This run uses the IHP SG13G2 PDK with a modified .lib file. The gates' delay, capacitance and power values were changed, so the results differ from those of the original IHP SG13G2. The other PDK files (.lef, .gds, wire RC) are unchanged.

### src/rtl/seg_scan_pager.sv
// Multi-page, N-digit segment buffer scanned onto shared active-low seg/an lines.
// Define BLINK_EN to add per-digit blanking driven by BlinkMask/BlinkStb.
module seg_scan_pager #(
   parameter int NUM_DIGITS = 4,
   parameter int NUM_PAGES  = 4,
   parameter int SCAN_DIV   = 1000,
   localparam int PW = (NUM_PAGES > 1) ? $clog2(NUM_PAGES) : 1,
   localparam int DW = (NUM_DIGITS > 1) ? $clog2(NUM_DIGITS) : 1
) (
   input  logic                  Clk,
   input  logic                  Rst,
   input  logic [1:0]            Mode,
   input  logic                  Clear,
   input  logic                  WrEn,
   input  logic [PW-1:0]         WrPage,
   input  logic [DW-1:0]         WrDigit,
   input  logic [7:0]            WrData,
   input  logic                  ShiftStb,
   input  logic [7:0]            ShiftData,
   input  logic                  PageStb,
   input  logic                  HoldLast,
`ifdef BLINK_EN
   input  logic [NUM_DIGITS-1:0] BlinkMask,
   input  logic                  BlinkStb,
`endif
   output logic [7:0]            seg,
   output logic [NUM_DIGITS-1:0] an,
   output logic [PW-1:0]         PageIdx,
   output logic                  SeqDone
);

   localparam int CW = $clog2(SCAN_DIV);
   localparam logic [1:0] MODE_SHIFT = 2'd1;
   localparam logic [1:0] MODE_SEQ   = 2'd2;
   localparam logic [1:0] MODE_BLANK = 2'd3;

   logic [7:0]            buffer  [NUM_PAGES][NUM_DIGITS];
   logic [7:0]            bufNext [NUM_PAGES][NUM_DIGITS];
   logic [CW-1:0]         scanCnt;
   logic [DW-1:0]         digIdx, digNext;
   logic                  scanOn, onNext, termCnt, wasSeq, wrOk;
   logic [PW-1:0]         pageNext, pageSel;
   logic                  seqDoneNext, blankNext;
   logic [7:0]            segNext;
   logic [NUM_DIGITS-1:0] anNext;

   assign wrOk = (32'(WrPage) < NUM_PAGES) && (32'(WrDigit) < NUM_DIGITS);

   // Clear beats a write, and any write (even an ignored one) drops a shift.
   always_comb begin
      bufNext = buffer;
      if (Clear) begin
         for (int p = 0; p < NUM_PAGES; p++)
            for (int d = 0; d < NUM_DIGITS; d++)
               bufNext[p][d] = 8'hFF;
      end else if (WrEn) begin
         if (wrOk) bufNext[WrPage][WrDigit] = WrData;
      end else if (ShiftStb && (Mode == MODE_SHIFT)) begin
         for (int d = NUM_DIGITS - 1; d > 0; d--)
            bufNext[0][d] = buffer[0][d-1];
         bufNext[0][0] = ShiftData;
      end
   end

   always_comb begin
      pageNext    = PageIdx;
      seqDoneNext = 1'b0;
      if (Mode == MODE_SEQ) begin
         if (!wasSeq) begin
            pageNext = '0;
         end else if (PageStb) begin
            if (PageIdx == PW'(NUM_PAGES - 1)) begin
               if (!HoldLast) pageNext = '0;
            end else begin
               pageNext = PageIdx + 1'b1;
            end
         end
         seqDoneNext = wasSeq && HoldLast && (PageIdx == PW'(NUM_PAGES - 1));
      end
   end

   // Outputs are built from next-cycle state so seg and an always move together.
   always_comb begin
      termCnt = (scanCnt == CW'(SCAN_DIV - 1));
      onNext  = scanOn || termCnt;
      digNext = digIdx;
      if (termCnt && scanOn)
         digNext = (digIdx == DW'(NUM_DIGITS - 1)) ? '0 : digIdx + 1'b1;
      pageSel = (Mode == MODE_SEQ) ? pageNext : '0;
      for (int i = 0; i < NUM_DIGITS; i++)
         anNext[NUM_DIGITS-1-i] = !(onNext && (32'(digNext) == i));
      segNext = (!onNext || (Mode == MODE_BLANK) || blankNext) ? 8'hFF
                                                               : bufNext[pageSel][digNext];
   end

`ifdef BLINK_EN
   logic blinkPhase, phaseNext;
   assign phaseNext = blinkPhase ^ BlinkStb;
   assign blankNext = phaseNext && BlinkMask[digNext];
   always_ff @(posedge Clk) begin
      if (Rst) blinkPhase <= 1'b0;
      else     blinkPhase <= phaseNext;
   end
`else
   assign blankNext = 1'b0;
`endif

   always_ff @(posedge Clk) begin
      if (Rst) begin
         for (int p = 0; p < NUM_PAGES; p++)
            for (int d = 0; d < NUM_DIGITS; d++)
               buffer[p][d] <= 8'hFF;
         scanCnt <= '0;
         digIdx  <= '0;
         scanOn  <= 1'b0;
         seg     <= 8'hFF;
         an      <= '1;
         PageIdx <= '0;
         SeqDone <= 1'b0;
         wasSeq  <= 1'b0;
      end else begin
         buffer  <= bufNext;
         scanCnt <= termCnt ? '0 : scanCnt + 1'b1;
         digIdx  <= digNext;
         scanOn  <= onNext;
         seg     <= segNext;
         an      <= anNext;
         PageIdx <= pageNext;
         SeqDone <= seqDoneNext;
         wasSeq  <= (Mode == MODE_SEQ);
      end
   end

endmodule

### config.mk
export PLATFORM = ihp-sg13g2
export DESIGN_NAME = seg_scan_pager
export DESIGN_NICKNAME = d
export VERILOG_FILES = /design/src/rtl/seg_scan_pager.sv
export SDC_FILE = /design/constraint.sdc
export NUM_CORES = 1
export LEC_CHECK = 0
export BUFFER_PORTS_ARGS = -buffer_cell sg13g2_buf_2
export CORE_MARGIN = 20
export CORE_UTILIZATION = 55
export DETAILED_ROUTE_END_ITERATION = 10
export GPL_ROUTABILITY_DRIVEN = 0
export LIB_FILES = /design/modified/sg13g2_stdcell_typ_1p20V_25C.lib
export PLACE_DENSITY_LB_ADDON = 0.05
export SYNTH_ARGS = -nofsm -noshare
export SYNTH_HDL_FRONTEND = slang
export SYNTH_SLANG_ARGS = --single-unit
### constraint.sdc
create_clock -name Clk -period 1.5 [get_ports Clk]
set_input_delay 0.075 -clock Clk [delete_from_list [all_inputs] [get_ports Clk]]
set_output_delay 0.075 -clock Clk [all_outputs]
set_load 0.1 [all_outputs]
### ihp-sg13g2_excerpts/config.mk
# Excerpt of ihp-sg13g2/config.mk
# The design's config.mk overrides what is set with ?=.
export DONT_USE_CELLS += \
sg13g2_lgcp_1 \
sg13g2_sighold \
sg13g2_slgcp_1 \
sg13g2_dfrbp_2
export CORE_MARGIN ?= 17.5
export PLACE_DENSITY ?= 0.65
export MIN_ROUTING_LAYER    ?= Metal2
export MAX_ROUTING_LAYER    ?= Metal5
### ihp-sg13g2_excerpts/tech.lef
# Excerpt of ihp-sg13g2/lef/sg13g2_tech.lef
LAYER Metal1
  TYPE ROUTING ;
  DIRECTION HORIZONTAL ;
  PITCH 0.42 ;
  WIDTH 0.16 ;
END Metal1
LAYER Metal2
  TYPE ROUTING ;
  DIRECTION VERTICAL ;
  PITCH 0.48 ;
  WIDTH 0.20 ;
END Metal2
LAYER Metal3
  TYPE ROUTING ;
  DIRECTION HORIZONTAL ;
  PITCH 0.42 ;
  WIDTH 0.20 ;
END Metal3
LAYER Metal4
  TYPE ROUTING ;
  DIRECTION VERTICAL ;
  PITCH 0.48 ;
  WIDTH 0.20 ;
END Metal4
LAYER Metal5
  TYPE ROUTING ;
  DIRECTION HORIZONTAL ;
  PITCH 0.42 ;
  WIDTH 0.20 ;
END Metal5
# Excerpt of ihp-sg13g2/lef/sg13g2_stdcell.lef
SITE CoreSite
  CLASS CORE ;
  SIZE 0.48 BY 3.78 ;
END CoreSite
### ihp-sg13g2_excerpts/setRC.tcl
# Excerpt of ihp-sg13g2/setRC.tcl
# Resistance in kohm and capacitance in pF, per um of wire. Final timing uses extracted values instead.
set_layer_rc -layer Metal2 -resistance 2.53519E-03 -capacitance 1.69121E-04
set_layer_rc -layer Metal3 -resistance 1.54329E-03 -capacitance 1.82832E-04
set_layer_rc -layer Metal4 -resistance 6.31424E-04 -capacitance 1.66454E-04
set_layer_rc -layer Metal5 -resistance 6.84051E-04 -capacitance 8.57431E-05
set_wire_rc -signal -resistance 2.07259E-03 -capacitance 1.73072E-04
set_wire_rc -clock -resistance 2.48603E-03 -capacitance 1.44812E-04
### ihp-sg13g2_excerpts/modified/cells.lib
/* modified .lib: these are not the original PDK's values */
/* An excerpt, not the whole library; the values are the modified ones that the flow read. It holds,
   for a selection of cell families, the type with the most total area after synthesis of run 1. It
   also covers part of the worst setup path after synthesis of run 1. Delay tables are given for
   some arcs of that path, cut to the rows and columns near its slews and loads. Of an arc's
   conditions, only those that set its delay on the path are kept. The other tables are samples, cut
   to their first index points. Everything else is left out. */
/* /design/modified/sg13g2_stdcell_typ_1p20V_25C.lib (modified) */
library (sg13g2_stdcell_typ_1p20V_25C) {
  delay_model : table_lookup;
  capacitive_load_unit (1,pf);
  leakage_power_unit : "1pW";
  time_unit : "1ns";
  voltage_unit : "1V";
  nom_voltage : 1.2;
  power_lut_template (POWER_7x7ds1) {
    variable_1 : input_transition_time;
    variable_2 : total_output_net_capacitance;
  }
  lu_table_template (TIMING_DELAY_7x7ds1) {
    variable_1 : input_net_transition;
    variable_2 : total_output_net_capacitance;
  }
  power_lut_template (passive_POWER_7x1ds1) {
    variable_1 : input_transition_time;
  }
  cell (sg13g2_a21oi_1) {
    area : 9.072;
    cell_leakage_power : 104.174;
    pin (Y) {
      direction : "output";
      function : "!((A1*A2)+B1)";
      max_capacitance : 0.3;
      timing () {
        related_pin : "A2";
        timing_sense : negative_unate;
        timing_type : combinational;
        cell_fall (TIMING_DELAY_7x7ds1) {
          index_1 ("0.0966, 0.174, 0.3294");
          index_2 ("0.001, 0.0234, 0.039");
          values ( \
            "0.0725252, 0.175583, 0.240124", \
            "0.0914559, 0.207923, 0.275062", \
            "0.117786, 0.261257, 0.336195" \
          );
        }
      }
    }
    pin (A1) {
      direction : "input";
      capacitance : 0.002381;
    }
    pin (A2) {
      direction : "input";
      capacitance : 0.0024091;
    }
    pin (B1) {
      direction : "input";
      capacitance : 0.00227385;
    }
  }
  cell (sg13g2_and2_1) {
    area : 9.072;
    pin (X) {
      direction : "output";
      function : "(A*B)";
      max_capacitance : 0.3;
      timing () {
        related_pin : "A";
        timing_sense : positive_unate;
        timing_type : combinational;
        cell_rise (TIMING_DELAY_7x7ds1) {
          index_1 ("0.0186, 0.0966, 0.174");
          index_2 ("0.001, 0.0234");
          values ( \
            "0.0822089, 0.167502", \
            "0.122124, 0.208624", \
            "0.148318, 0.235842" \
          );
        }
      }
    }
    pin (A) {
      direction : "input";
      capacitance : 0.00170352;
    }
    pin (B) {
      direction : "input";
      capacitance : 0.0016992;
    }
  }
  cell (sg13g2_and3_1) {
    area : 12.7008;
    cell_leakage_power : 118.796;
    pin (X) {
      direction : "output";
      function : "(A*B*C)";
      max_capacitance : 0.3;
    }
    pin (A) {
      direction : "input";
      capacitance : 0.00169893;
    }
    pin (B) {
      direction : "input";
      capacitance : 0.00168465;
    }
    pin (C) {
      direction : "input";
      capacitance : 0.00169006;
    }
  }
  cell (sg13g2_buf_1) {
    area : 7.2576;
    cell_leakage_power : 104.801;
    pin (X) {
      direction : "output";
      function : "A";
      max_capacitance : 0.3;
      timing () {
        related_pin : "A";
        timing_sense : positive_unate;
        timing_type : combinational;
        cell_rise (TIMING_DELAY_7x7ds1) {
          index_1 ("0.0186, 0.0966, 0.174, 0.3294, 0.6408, 1.263");
          index_2 ("0.001, 0.0234, 0.039, 0.0648");
          values ( \
            "0.0432398, 0.100324, 0.138235, 0.200813", \
            "0.0721876, 0.129828, 0.167801, 0.23028", \
            "0.0902956, 0.148578, 0.186478, 0.249063", \
            "0.11563, 0.176352, 0.214182, 0.276483", \
            "0.149689, 0.216637, 0.254142, 0.316364", \
            "0.195542, 0.2742, 0.311637, 0.373362" \
          );
        }
      }
    }
    pin (A) {
      direction : "input";
      capacitance : 0.00165227;
    }
  }
  cell (sg13g2_dfrbpq_1) {
    area : 48.9888;
    cell_leakage_power : 362.466;
    pin (Q) {
      direction : "output";
      function : "IQ";
      max_capacitance : 0.3;
      timing () {
        related_pin : "CLK";
        timing_sense : non_unate;
        timing_type : rising_edge;
        cell_rise (TIMING_DELAY_7x7ds1) {
          index_1 ("0.0186, 0.0966");
          index_2 ("0.0648, 0.108, 0.18");
          values ( \
            "0.282863, 0.383279, 0.550587", \
            "0.314703, 0.415184, 0.5826" \
          );
        }
      }
    }
    pin (CLK) {
      direction : "input";
      capacitance : 0.00182799;
      internal_power () {
        rise_power (passive_POWER_7x1ds1) {
          index_1 ("0.0186, 0.0966, 0.174");
          values ( \
            "0.0165702, 0.0159907, 0.0160303" \
          );
        }
      }
    }
    pin (D) {
      direction : "input";
      capacitance : 0.000936949;
    }
    pin (RESET_B) {
      direction : "input";
      capacitance : 0.0033572;
    }
    ff (IQ,IQN) {
      clear : "RESET_B'";
      clocked_on : "CLK";
      next_state : "D";
    }
  }
  cell (sg13g2_inv_1) {
    area : 5.4432;
    cell_leakage_power : 60.4831;
    pin (Y) {
      direction : "output";
      function : "!(A)";
      max_capacitance : 0.3;
      timing () {
        related_pin : "A";
        timing_sense : negative_unate;
        timing_type : combinational;
        cell_rise (TIMING_DELAY_7x7ds1) {
          index_1 ("0.0186, 0.0966");
          index_2 ("0.001, 0.0234");
          values ( \
            "0.0172743, 0.0713134", \
            "0.0334601, 0.106998" \
          );
        }
      }
    }
    pin (A) {
      direction : "input";
      capacitance : 0.00189252;
    }
  }
  cell (sg13g2_mux2_1) {
    area : 18.144;
    cell_leakage_power : 197.071;
    pin (X) {
      direction : "output";
      function : "(!S*A0)+(S*A1)";
      max_capacitance : 0.3;
      timing () {
        related_pin : "S";
        timing_sense : negative_unate;
        timing_type : combinational;
        when : "(A0 * !A1)";
        cell_fall (TIMING_DELAY_7x7ds1) {
          index_1 ("0.0186, 0.0966, 0.174");
          index_2 ("0.001, 0.0234");
          values ( \
            "0.12336, 0.182169", \
            "0.153073, 0.211817", \
            "0.172007, 0.230646" \
          );
        }
      }
      internal_power () {
        related_pin : "S";
        rise_power (POWER_7x7ds1) {
          index_1 ("0.0186, 0.0966, 0.174");
          index_2 ("0.001, 0.0234");
          values ( \
            "0.0108921, 0.0113488", \
            "0.0107825, 0.0112161", \
            "0.0107451, 0.0110937" \
          );
        }
      }
    }
    pin (A0) {
      direction : "input";
      capacitance : 0.00233566;
    }
    pin (A1) {
      direction : "input";
      capacitance : 0.00242307;
    }
    pin (S) {
      direction : "input";
      capacitance : 0.00424226;
    }
  }
  cell (sg13g2_nand2_1) {
    area : 7.2576;
    cell_leakage_power : 69.8712;
    pin (Y) {
      direction : "output";
      function : "!(A*B)";
      max_capacitance : 0.3;
      internal_power () {
        related_pin : "B";
        rise_power (POWER_7x7ds1) {
          index_1 ("0.0186, 0.0966, 0.174");
          index_2 ("0.001, 0.0234, 0.039");
          values ( \
            "0.00178388, 0.0019188, 0.00189623", \
            "0.00164437, 0.00179431, 0.00179907", \
            "0.00175076, 0.00173792, 0.00177185" \
          );
        }
      }
    }
    pin (A) {
      direction : "input";
      capacitance : 0.00236646;
    }
    pin (B) {
      direction : "input";
      capacitance : 0.00244206;
    }
  }
  cell (sg13g2_nand4_1) {
    area : 10.8864;
    pin (Y) {
      direction : "output";
      function : "!(A*B*C*D)";
      max_capacitance : 0.3;
      timing () {
        related_pin : "D";
        timing_sense : negative_unate;
        timing_type : combinational;
        cell_fall (TIMING_DELAY_7x7ds1) {
          index_1 ("0.0186, 0.0966");
          index_2 ("0.001, 0.0234");
          values ( \
            "0.0696833, 0.219148", \
            "0.091387, 0.243587" \
          );
        }
      }
    }
    pin (A) {
      direction : "input";
      capacitance : 0.00235424;
    }
    pin (B) {
      direction : "input";
      capacitance : 0.00246848;
    }
    pin (C) {
      direction : "input";
      capacitance : 0.00248384;
    }
    pin (D) {
      direction : "input";
      capacitance : 0.00245946;
    }
  }
  cell (sg13g2_nor2_1) {
    area : 7.2576;
    cell_leakage_power : 92.0451;
    pin (Y) {
      direction : "output";
      function : "!(A+B)";
      max_capacitance : 0.3;
      timing () {
        related_pin : "A";
        timing_sense : negative_unate;
        timing_type : combinational;
        cell_rise (TIMING_DELAY_7x7ds1) {
          index_1 ("0.0186, 0.0966");
          index_2 ("0.001, 0.0234, 0.039");
          values ( \
            "0.0385921, 0.159084, 0.24168", \
            "0.0603618, 0.187717, 0.270591" \
          );
        }
      }
    }
    pin (A) {
      direction : "input";
      capacitance : 0.0022501;
    }
    pin (B) {
      direction : "input";
      capacitance : 0.0021601;
    }
  }
  cell (sg13g2_o21ai_1) {
    area : 9.072;
    cell_leakage_power : 193.759;
    pin (Y) {
      direction : "output";
      function : "!((A1+A2)*B1)";
      max_capacitance : 0.3;
      timing () {
        related_pin : "A1";
        timing_sense : negative_unate;
        timing_type : combinational;
        cell_rise (TIMING_DELAY_7x7ds1) {
          index_1 ("0.0186, 0.0966");
          index_2 ("0.001, 0.0234");
          values ( \
            "0.0574837, 0.192319", \
            "0.0819995, 0.220188" \
          );
        }
      }
    }
    pin (A1) {
      direction : "input";
      capacitance : 0.0028321;
    }
    pin (A2) {
      direction : "input";
      capacitance : 0.0028061;
    }
    pin (B1) {
      direction : "input";
      capacitance : 0.00269609;
    }
  }
  cell (sg13g2_or2_1) {
    area : 9.072;
    cell_leakage_power : 157.406;
    pin (X) {
      direction : "output";
      function : "(A+B)";
      max_capacitance : 0.3;
      timing () {
        related_pin : "A";
        timing_sense : positive_unate;
        timing_type : combinational;
        cell_rise (TIMING_DELAY_7x7ds1) {
          index_1 ("0.0186, 0.0966, 0.174");
          index_2 ("0.001, 0.0234");
          values ( \
            "0.0715857, 0.155373", \
            "0.118784, 0.203236", \
            "0.149221, 0.234777" \
          );
        }
      }
    }
    pin (A) {
      direction : "input";
      capacitance : 0.00190094;
    }
    pin (B) {
      direction : "input";
      capacitance : 0.00176878;
    }
  }
  cell (sg13g2_tiehi) {
    area : 7.2576;
    cell_leakage_power : 39.4849;
    pin (L_HI) {
      direction : "output";
      function : "1";
    }
  }
  cell (sg13g2_xnor2_1) {
    area : 14.5152;
    cell_leakage_power : 227.877;
    pin (Y) {
      direction : "output";
      function : "!(A^B)";
      max_capacitance : 0.3;
      timing () {
        related_pin : "A";
        timing_sense : non_unate;
        timing_type : combinational;
        cell_rise (TIMING_DELAY_7x7ds1) {
          index_1 ("0.0186, 0.0966");
          index_2 ("0.001, 0.0234");
          values ( \
            "0.0788743, 0.270302", \
            "0.11881, 0.316945" \
          );
        }
      }
    }
    pin (A) {
      direction : "input";
      capacitance : 0.00500339;
    }
    pin (B) {
      direction : "input";
      capacitance : 0.0045286;
    }
  }
}
# results with the modified .lib
Cells and area after synthesis of run 1, for the excerpt's cell types
- cells by type (cell type ; number ; area (um^2)):
    dfrbpq_1 ; 157 ; 7691.2
    mux2_1 ; 79 ; 1433.4
    nand2_1 ; 126 ; 914.5
    buf_1 ; 112 ; 812.9
    o21ai_1 ; 79 ; 716.7
    a21oi_1 ; 76 ; 689.5
    nor2_1 ; 83 ; 602.4
    or2_1 ; 54 ; 489.9
    nand4_1 ; 18 ; 196.0
    inv_1 ; 24 ; 130.6
    and3_1 ; 9 ; 114.3
    xnor2_1 ; 6 ; 87.1
    and2_1 ; 9 ; 81.6
    tiehi ; 1 ; 7.3
    other types (20) ; 232 ; 2490.6
    all cells ; 1065 ; 16457.8

Worst setup path after synthesis of run 1, arc by arc
No wires, ideal clock.
- path type: register to register
- launch clock arrival: 0.0000 ns
- arcs (cell type ; pins ; transitions ; input transition (ns) ; fanout ; output load (pF) ; arc delay (ns) ; output arrival (ns)):
    dfrbpq_1 ; CLK -> Q ; rise -> rise ; 0.0000 ; 2 ; 0.1017 ; 0.3610 ; 0.3610
    buf_1 ; A -> X ; rise -> rise ; 0.3502 ; 6 ; 0.0124 ; 0.1490 ; 0.5100
    and2_1 ; A -> X ; rise -> rise ; 0.0594 ; 1 ; 0.0017 ; 0.1056 ; 0.6156
    buf_1 ; A -> X ; rise -> rise ; 0.0282 ; 3 ; 0.0067 ; 0.0614 ; 0.6770
    a21o_1 ; A1 -> X ; rise -> rise ; 0.0329 ; 1 ; 0.0017 ; 0.0895 ; 0.7665
    buf_1 ; A -> X ; rise -> rise ; 0.0236 ; 5 ; 0.0119 ; 0.0730 ; 0.8394
    buf_1 ; A -> X ; rise -> rise ; 0.0507 ; 10 ; 0.0272 ; 0.1217 ; 0.9612
    mux2_1 ; S -> X ; rise -> fall ; 0.1036 ; 4 ; 0.0094 ; 0.1767 ; 1.1379
    a221oi_1 ; A2 -> Y ; fall -> rise ; 0.0478 ; 1 ; 0.0024 ; 0.1429 ; 1.2807
    a21oi_1 ; A2 -> Y ; rise -> fall ; 0.1030 ; 1 ; 0.0024 ; 0.0806 ; 1.3614
    a22oi_1 ; A2 -> Y ; fall -> rise ; 0.0442 ; 1 ; 0.0026 ; 0.0804 ; 1.4418
    nand4_1 ; D -> Y ; rise -> fall ; 0.0645 ; 1 ; 0.0009 ; 0.0821 ; 1.5239
- arrival: 1.5239 ns
- data required time: 1.3932 ns
- path slack: -0.1306 ns

# results with the modified .lib
==> results.tsv, run 1 <==
metric	value	unit
preCtsSetupSlack	0.0233	ns
maxSlewViolCount	0	
die_w	213	µm
yosysTopAreaCell	dfrbpq_1	
intPower	12.0	mW
final_nets	1390	
start_util	0.560	
crit_path_cell_trace	and2_1 -> a21oi_1 -> buf_2 -> and2_2 -> buf_2 -> a221oi_1 -> a21o_1 -> a221oi_1 -> o21ai_1	
fin_cells	1363	
grt_use_total	0.120	
rsz0062_at_grt	false	
synth_area	0.0165	mm²
switching_share	0.114	
relSlewSlack	0.844	
placed_cell_area	0.0183	mm²
antenna_left	0	
antenna_found_initial	0	
layout_commonest_cell	tiehi	
grt_max_degree	17	
dieArea	0.0454	mm²
critPathTopFamily	compound AO/OA/AOI/OAI gates	
cp-start-kind	flip-flop	
firstDrtPassIters	5	
via_count	8646	
yosysWarnings	1	
hold_viol	0	
p_seq_frac	0.579	
num_tap_cells	0	
violations	fanout limit	
combPwrFrac	0.045	
area_growth	21.0	%
clockRootBuffer	buf_8	
insertion_delay	0.28	ns
required	1.68	ns
place_hpwl	31400	µm
final_area	0.0199	mm²
crit_buf_inv	2	
grt_pass1_wl	60800	µm
syn_inst	1065	
worst_path_largest_cell_delay	0.19	ns
synthTopCellsByArea	dfrbpq_1 (47%), mux2_1 (8.7%), nand2_1 (5.6%), buf_1 (4.9%), o21ai_1 (4.4%)	
die_y	213	µm
status	complete, but fails checks	
io_buffers	43	
most-common-layout-cells	tiehi (157), dfrbpq_1 (155), buf_1 (136), nand2_1 (125), nor2_1 (83)	
place_inst	1303	
cts_tree	done	
synth_seq_cells	157	
syn_area_per_cell	15.5	µm²
crit_type	reg -> reg	
tightest_slew	0.390	ns
via_per_inst	6.34	
finalSetupViolations	0	
critPathSlowestCell	and2_2	
r2r-start	PageIdx[0]	
coreArea	0.0294	mm²
drtIter0Drc	596	
fin_crit_sh	0.945	
ctsLongestPathBuffers	3	
antenna_cells	0	
grt_pass1_vias	8549	
drcViolationCount	0	
clk_pin_slew	0.02	ns
htree_levels	5	
finalWorstSetupSlack	0.0832	ns
row_count	45	
finalPower	13.5	mW
fmax	0.706	GHz
wl	40300	µm
endpoint_kind	flip-flop	
seq_area_frac_synth	0.467	
crit_start	PageIdx[0]	
drv_fanout	1	
p_per_area	679	mW/mm²
globalRouteOverflowTotal	0	
power_frac_clock	0.376	
skew	0.00519	ns
synth_top_area_share	0.467	
yosysUniqueCellTypes	34	
maxCapViolations	0	
p_sw	1.53	mW
numCtsBuffers	49	
cts_sinks	157	
p_leak	531	nW
cp_max_fo	7	
layout-drive-gt1-share	0.0939	
setup-tns-final	0	ns
synth-main-ff-cell	dfrbpq_1	
final.min_clock_period	1.42	ns
hold_path.startpoint	WrData[5]	
hold_path.class	in -> reg	
arrival	1.60	ns
avgRoutedWirePerCell	29.5	µm
ios	44	
peakVddDrop	12.2	mV
cell families after synthesis:
group                     after synthesis  share of synthesized area
xor gates and xnor gates               11                    0.00970
muxes                                  81                     0.0895
other                                   1                   0.000441
AOI/OAI and AO/OA                     199                      0.120
DFF                                   157                      0.467
and+or+nand+nor                       477                      0.253
buffers and inverters                 139                     0.0602
worst min-delay path, cell delays in order:
cell     delay (ns)
buf_2          0.07
a21oi_1        0.09
nand2_1        0.03
flip-flops by register name, summed over array words and instances (netlist names):
name / count
digIdx: 2
SeqDone: 1
buffer: 128
seg: 8
PageIdx: 2
scanOn: 1
scanCnt: 10
wasSeq: 1
an: 4
synthesized netlist by cell type, types with 3 or more instances:
cell      count
nand3_1      57
or3_1         4
nor2b_1      21
and3_1        9
nor2_1       83
o21ai_1      79
or4_1         9
nand2_1     126
nor4_1       14
nand3b_1      7
nand4_1      18
a22oi_1      16
and2_1        9
xnor2_1       6
buf_1       112
nor3_1       37
a221oi_1     21
nand2b_1     22
a21o_1        7
a21oi_1      76
inv_1        24
mux2_1       79
xor2_1        5
and4_1        3
dfrbpq_1    157
or2_1        54
layer usage:
layer	wire length (µm)	GRT usage
Metal5	67	0
Metal2	19500	0.297
Metal3	18100	0.190
Metal4	2650	0.00344
power groups by stage:
stage | sequential (mW) | combinational [mW] | clock [mW]
floorplan | 7.87 | 0.371 | 0
global placement | 7.87 | 0.568 | 0
detailed placement | 7.87 | 0.569 | 0
CTS | 7.83 | 0.582 | 5.10
global route | 7.83 | 0.658 | 5.29
finish | 7.83 | 0.604 | 5.08
final cells by class:
cell class,instances,area (µm²)
fillers,1492,9480
repair buffers,204,1630
multi-input cells,768,7780
tie cells,157,1140
flip-flops and latches,157,7690
clock buffers,53,1540
inverters,24,131
timing repair:
| item | 4_1_cts | 5_1_grt |
|---|---|---|
| setup buffers | 0 | 3 |
| hold buffers | 4 | 0 |
| resized for setup | 0 | 6 |
| setup endpoints to repair | 0 | 5 |
| hold endpoints to repair | 4 | 0 |
worst paths after layout:
kind	endpoint	slack (ns)	cells past startpoint
worst max-delay path	seg[3]	0.08	9
worst min-delay path	buffer[69]	0.04	3
worst max register to register	seg[3]	0.08	9
worst min register to register	buffer[56]	0.23	2
through the flow:
| step | hold slack [ns] | util |
|---|---|---|
| finish | 0.0447 | 0.678 |
| detailed placement | 0.223 | 0.622 |
| global placement | 0.212 | 0.622 |
| floorplan | 0.160 | - |
| global route | 0.0278 | 0.678 |
| CTS | 0.0295 | 0.676 |
(Power assumes the default switching activity.)
==> run 2, diff against run 1 <==
--- a/config.mk
+++ b/config.mk
@@ -12,6 +12,7 @@
 export GPL_ROUTABILITY_DRIVEN = 0
 export LIB_FILES = /design/modified/sg13g2_stdcell_typ_1p20V_25C.lib
 export PLACE_DENSITY_LB_ADDON = 0.05
+export SETUP_SLACK_MARGIN = 0.1
 export SYNTH_ARGS = -nofsm -noshare
 export SYNTH_HDL_FRONTEND = slang
 export SYNTH_SLANG_ARGS = --single-unit
# results with the modified .lib
==> run 2 against run 1 <==
The flow still finishes with violations (fanout limit). Non-clock buffer count rose by 40. Combinational power grew 5.1%. Sequential power hardly changed. Hold slack worse by 0.0054 ns. Final cell count is 2.9% higher. Critical path depth unchanged. Clock skew down 0.00050 ns. Maximum frequency is 2.6% higher. Total power about the same. Critical path type unchanged. Largest cell class unchanged. Largest power group unchanged.
==> results.tsv, run 2 (synthesized netlist as in run 1, its figures left out) <==
metric	value	unit	change
arrival	1.53	ns	was 1.60 ns
relSlewSlack	0.848		was 0.844
die_y	213	µm	unchanged
grt_use_total	0.119		was 0.120
globalRouteOverflowTotal	0		unchanged
die_w	213	µm	unchanged
fmax	0.724	GHz	was 0.706 GHz
reg_top3	buffer x128, scanCnt x10, seg x8		unchanged
hold_path.class	in -> reg		unchanged
dieArea	0.0454	mm²	unchanged
maxCapViolations	0		unchanged
maxSlewViolCount	0		unchanged
clk_pin_slew	0.02	ns	about the same
antenna_left	0		unchanged
grt_pass1_vias	8609		was 8549
most-common-layout-cells	tiehi (157), dfrbpq_1 (152), buf_1 (147), nand2_1 (124), buf_2 (88)		was tiehi (157), dfrbpq_1 (155), buf_1 (136), nand2_1 (125), nor2_1 (83)
crit_type	reg -> reg		unchanged
fillers	1474		was 1492
top_register	buffer		unchanged
required	1.65	ns	was 1.68 ns
rsz0062_at_grt	true		was false
ctsLongestPathBuffers	3		unchanged
final_nets	1430		was 1390
violations	fanout limit		unchanged
p_leak	517	nW	was 531 nW
cp_max_fo	7		unchanged
endpoint_kind	flip-flop		unchanged
finalPower	13.5	mW	about the same
drcViolationCount	0		unchanged
largest_reg_flops	128		unchanged
drtIter0Drc	627		was 596
place_hpwl	31500	µm	was 31400 µm
layout_commonest_cell	tiehi		unchanged
tightest_slew	0.382	ns	was 0.390 ns
via_count	8670		was 8646
peakVddDrop	8.33	mV	was 12.2 mV
htree_levels	5		unchanged
start_util	0.560		unchanged
cts_tree	done		unchanged
finalSetupViolations	0		unchanged
numCtsBuffers	49		unchanged
multiInputGateArea	0.00785	mm²	was 0.00778 mm²
hold_viol	0		unchanged
layout-drive-gt1-share	0.123		was 0.0939
io_buffers	43		unchanged
status	complete, but fails checks		unchanged
clockRootBuffer	buf_8		unchanged
ios	44		unchanged
avgRoutedWirePerCell	28.8	µm	was 29.5 µm
antenna_cells	0		unchanged
row_count	45		unchanged
grt_pass1_wl	60400	µm	was 60800 µm
firstDrtPassIters	5		unchanged
via_per_inst	6.18		was 6.34
coreArea	0.0294	mm²	unchanged
wl	40400	µm	was 40300 µm
num_tap_cells	0		unchanged
area_growth	23.9	%	was 21.0%
final.min_clock_period	1.38	ns	was 1.42 ns
insertion_delay	0.28	ns	about the same
fin_util	0.694		was 0.678
cp-start-kind	flip-flop		unchanged
skew	0.00469	ns	was 0.00519 ns
fin_crit_sh	0.921		was 0.945
regArea	0.00770	mm²	was 0.00769 mm²
p_per_area	663	mW/mm²	was 679 mW/mm²
grt_max_degree	17		unchanged
antenna_found_initial	0		unchanged
cts_sinks	157		unchanged
drv_fanout	1		unchanged
run 2: layout make-up:
| class | count | share of cell area |
|---|---|---|
| tie cells | 157 | 0.0559 |
| multi-input cells | 768 | 0.385 |
| clock buffers | 52 | 0.0751 |
| repair buffers | 244 | 0.100 |
| flip-flops and latches | 157 | 0.378 |
| inverters | 24 | 0.00640 |
run 2: per-stage QoR:
| stage | setup TNS, ns | cells | hold slack, ns | cell area [µm²] | worst slack [ns] |
|---|---|---|---|---|---|
| floorplan | 0 | 1221 | 0.160 | 17600 | 0.0863 |
| global placement | -0.0191 | 1308 | 0.220 | 18300 | -0.0191 |
| detailed placement | -0.0276 | 1308 | 0.222 | 18300 | -0.0276 |
| CTS | 0 | 1368 | 0.00846 | 20000 | 0.0515 |
| global route | 0 | 1402 | 0.0244 | 20400 | 0.0679 |
| finish | 0 | 1402 | 0.0393 | 20400 | 0.119 |
run 2: per-layer routing:
layer	GRT usage	wire length, µm	vias to the layer above
Metal1	-	-	4307
Metal2	0.290	19700	4017
Metal3	0.196	18500	338
Metal4	0.00148	2120	8
Metal5	0	17	-
run 2: worst paths after layout:
kind	endpoint	slack (ns)	cells past startpoint	startpoint
worst max-delay path	seg[3]	0.12	9	PageIdx[0]
worst min-delay path	buffer[69]	0.04	3	WrData[5]
worst max register to register	seg[3]	0.12	9	PageIdx[0]
worst min register to register	scanCnt[0]	0.23	1	scanCnt[0]
run 2: what timing repair did:
item                                    CTS  global route
pin swaps                                 2            34
setup buffers                             3            34
gates resized for setup                   3            40
endpoints found under the setup margin    8             8
hold endpoints to repair                  6             0
hold buffers                              5             0
run 2: where the power goes:
group	internal, mW	switching (mW)	total, mW
registers	7.82	0.0154	7.83
logic	0.271	0.364	0.635
clock network	3.91	1.15	5.06
total	12.0	1.53	13.5
run 2: worst max-delay path: stages (launching register included):
cell      delay [ns]
dfrbpq_2        0.16
and2_2          0.12
a21oi_2         0.12
buf_2           0.10
buf_8           0.07
mux2_1          0.14
a221oi_1        0.22
nand2b_1        0.11
a21oi_1         0.06
o21ai_1         0.14
==> run 3, diff against run 2 <==
--- a/config.mk
+++ b/config.mk
@@ -11,7 +11,7 @@
 export DETAILED_ROUTE_END_ITERATION = 10
 export GPL_ROUTABILITY_DRIVEN = 0
 export LIB_FILES = /design/modified/sg13g2_stdcell_typ_1p20V_25C.lib
-export PLACE_DENSITY_LB_ADDON = 0.05
+export PLACE_DENSITY = 0.77
 export SETUP_SLACK_MARGIN = 0.1
 export SYNTH_ARGS = -nofsm -noshare
 export SYNTH_HDL_FRONTEND = slang
# results with the modified .lib
==> run 3 against run 2 <==
Clock-buffer cell count rose by 2. Critical path depth did not move. Maximum frequency fell by 1.1%. Sequential power barely moved. Utilization fell by 0.16 points. The flow still finishes with violations (fanout limit). Highest routed layer unchanged. Routed wire length rose by 0.99%. Sequential share of layout area rose by 0.070 points. Largest power group unchanged. Combinational power fell by 3%. Final cell count fell by 0.57%. Via count rose by 2.4%. Clock power barely moved. Register-to-register slack got worse by 0.02 ns.
==> results.tsv, run 3 (synthesized netlist as in run 1, its figures left out) <==
metric	value	unit	change
status	complete, but fails checks		unchanged
violations	fanout limit		unchanged
most-common-layout-cells	tiehi (157), dfrbpq_1 (154), buf_1 (151), nand2_1 (122), nor2_1 (81)		was tiehi (157), dfrbpq_1 (152), buf_1 (147), nand2_1 (124), buf_2 (88)
endpoint_kind	flip-flop		unchanged
area_growth	23.6	%	was 23.9%
setup-tns-final	0	ns	unchanged
maxSlewViolCount	0		unchanged
peakVddDrop	15.1	mV	was 8.33 mV
maxCapViolations	0		unchanged
p_per_area	665	mW/mm²	was 663 mW/mm²
hold_path.class	in -> reg		unchanged
grt_max_degree	17		unchanged
fillers	1383		was 1474
die_w	213	µm	unchanged
rsz0062_at_grt	true		unchanged
wl	40800	µm	was 40400 µm
finalSetupViolations	0		unchanged
io_buffers	43		unchanged
grt_use_total	0.118		was 0.119
cts_tree	done		unchanged
insertion_delay	0.28	ns	about the same
crit_type	reg -> reg		unchanged
firstDrtPassIters	5		unchanged
drtIter0Drc	675		was 627
final.min_clock_period	1.40	ns	was 1.38 ns
top_register	buffer		unchanged
skew	0.00554	ns	was 0.00469 ns
arrival	1.55	ns	was 1.53 ns
layout-drive-gt1-share	0.115		was 0.123
p_leak	532	nW	was 517 nW
fmax	0.716	GHz	was 0.724 GHz
num_tap_cells	0		unchanged
hold_viol	0		unchanged
reg_top3	buffer x128, scanCnt x10, seg x8		unchanged
via_count	8882		was 8670
grt_pass1_wl	60600	µm	was 60400 µm
drcViolationCount	0		unchanged
final_nets	1420		was 1430
dieArea	0.0454	mm²	unchanged
place_hpwl	31200	µm	was 31500 µm
die_y	213	µm	unchanged
globalRouteOverflowTotal	0		unchanged
tightest_slew	0.331	ns	was 0.382 ns
cp_max_fo	8		was 7
antenna_found_initial	0		unchanged
finalPower	13.5	mW	about the same
avgRoutedWirePerCell	29.3	µm	was 28.8 µm
grt_pass1_vias	8564		was 8609
clk_pin_slew	0.02	ns	about the same
largest_reg_flops	128		unchanged
htree_levels	5		unchanged
ctsLongestPathBuffers	3		unchanged
clockRootBuffer	buf_8		unchanged
numCtsBuffers	49		unchanged
antenna_left	0		unchanged
cp-start-kind	flip-flop		unchanged
row_count	45		unchanged
coreArea	0.0294	mm²	unchanged
cts_sinks	157		unchanged
antenna_cells	0		unchanged
start_util	0.560		unchanged
ios	44		unchanged
via_per_inst	6.37		was 6.18
layout_commonest_cell	tiehi		unchanged
fin_crit_sh	0.931		was 0.921
relSlewSlack	0.868		was 0.848
required	1.66	ns	was 1.65 ns
drv_fanout	1		unchanged
run 3: area by class of cell:
| type | count | area [µm²] | area share |
|---|---|---|---|
| clock buffers | 54 | 1550 | 0.0760 |
| inverters | 24 | 131 | 0.00642 |
| multi-input cells | 768 | 7870 | 0.387 |
| flip-flops and latches | 157 | 7700 | 0.378 |
| tie cells | 157 | 1140 | 0.0560 |
| repair buffers | 234 | 1970 | 0.0966 |
run 3: stage by stage:
stage          area, µm²   util  worst slack, ns  instances  hold WS, ns
4_1_cts            20000  0.680            0.116       1369      0.00967
3_5_place_dp       18300  0.624          0.00815       1310        0.226
3_3_place_gp       18300  0.624           0.0448       1310        0.221
5_1_grt            20400  0.692           0.0653       1394       0.0197
2_1_floorplan      17600      -           0.0863       1221        0.160
6_report           20400  0.692            0.103       1394       0.0173
run 3: timing repair:
item,CTS,global route
hold buffers,5,0
endpoints found under the setup margin,3,8
hold endpoints to repair,3,0
setup buffers,0,25
pin swaps,0,29
gates resized for setup,3,33
run 3: worst paths after layout:
check             startpoint         end  cells past startpoint  slack (ns)
setup / recovery  PageIdx[0]      seg[5]                      9        0.10
hold / removal           Rst      scanOn                      3        0.02
setup reg to reg  PageIdx[0]      seg[5]                      9        0.10
hold reg to reg   buffer[56]  buffer[56]                      2        0.23
run 3: report_power, final:
part | total (mW) | switching (mW) | internal [mW]
Combinational | 0.616 | 0.364 | 0.253
Clock | 5.09 | 1.16 | 3.93
Sequential | 7.83 | 0.0155 | 7.82
run 3: critical path, stage by stage, from the launching register on:
cell	delay (ns)
dfrbpq_2	0.17
and2_2	0.13
a21oi_2	0.11
buf_2	0.11
buf_2	0.11
mux2_2	0.20
a221oi_1	0.15
nand2b_1	0.11
a21oi_1	0.07
o21ai_1	0.12
run 3: layer usage:
layer,wire [µm],track usage
Metal4,3380,0.00768
Metal5,92,0
Metal3,17700,0.181
Metal2,19600,0.299
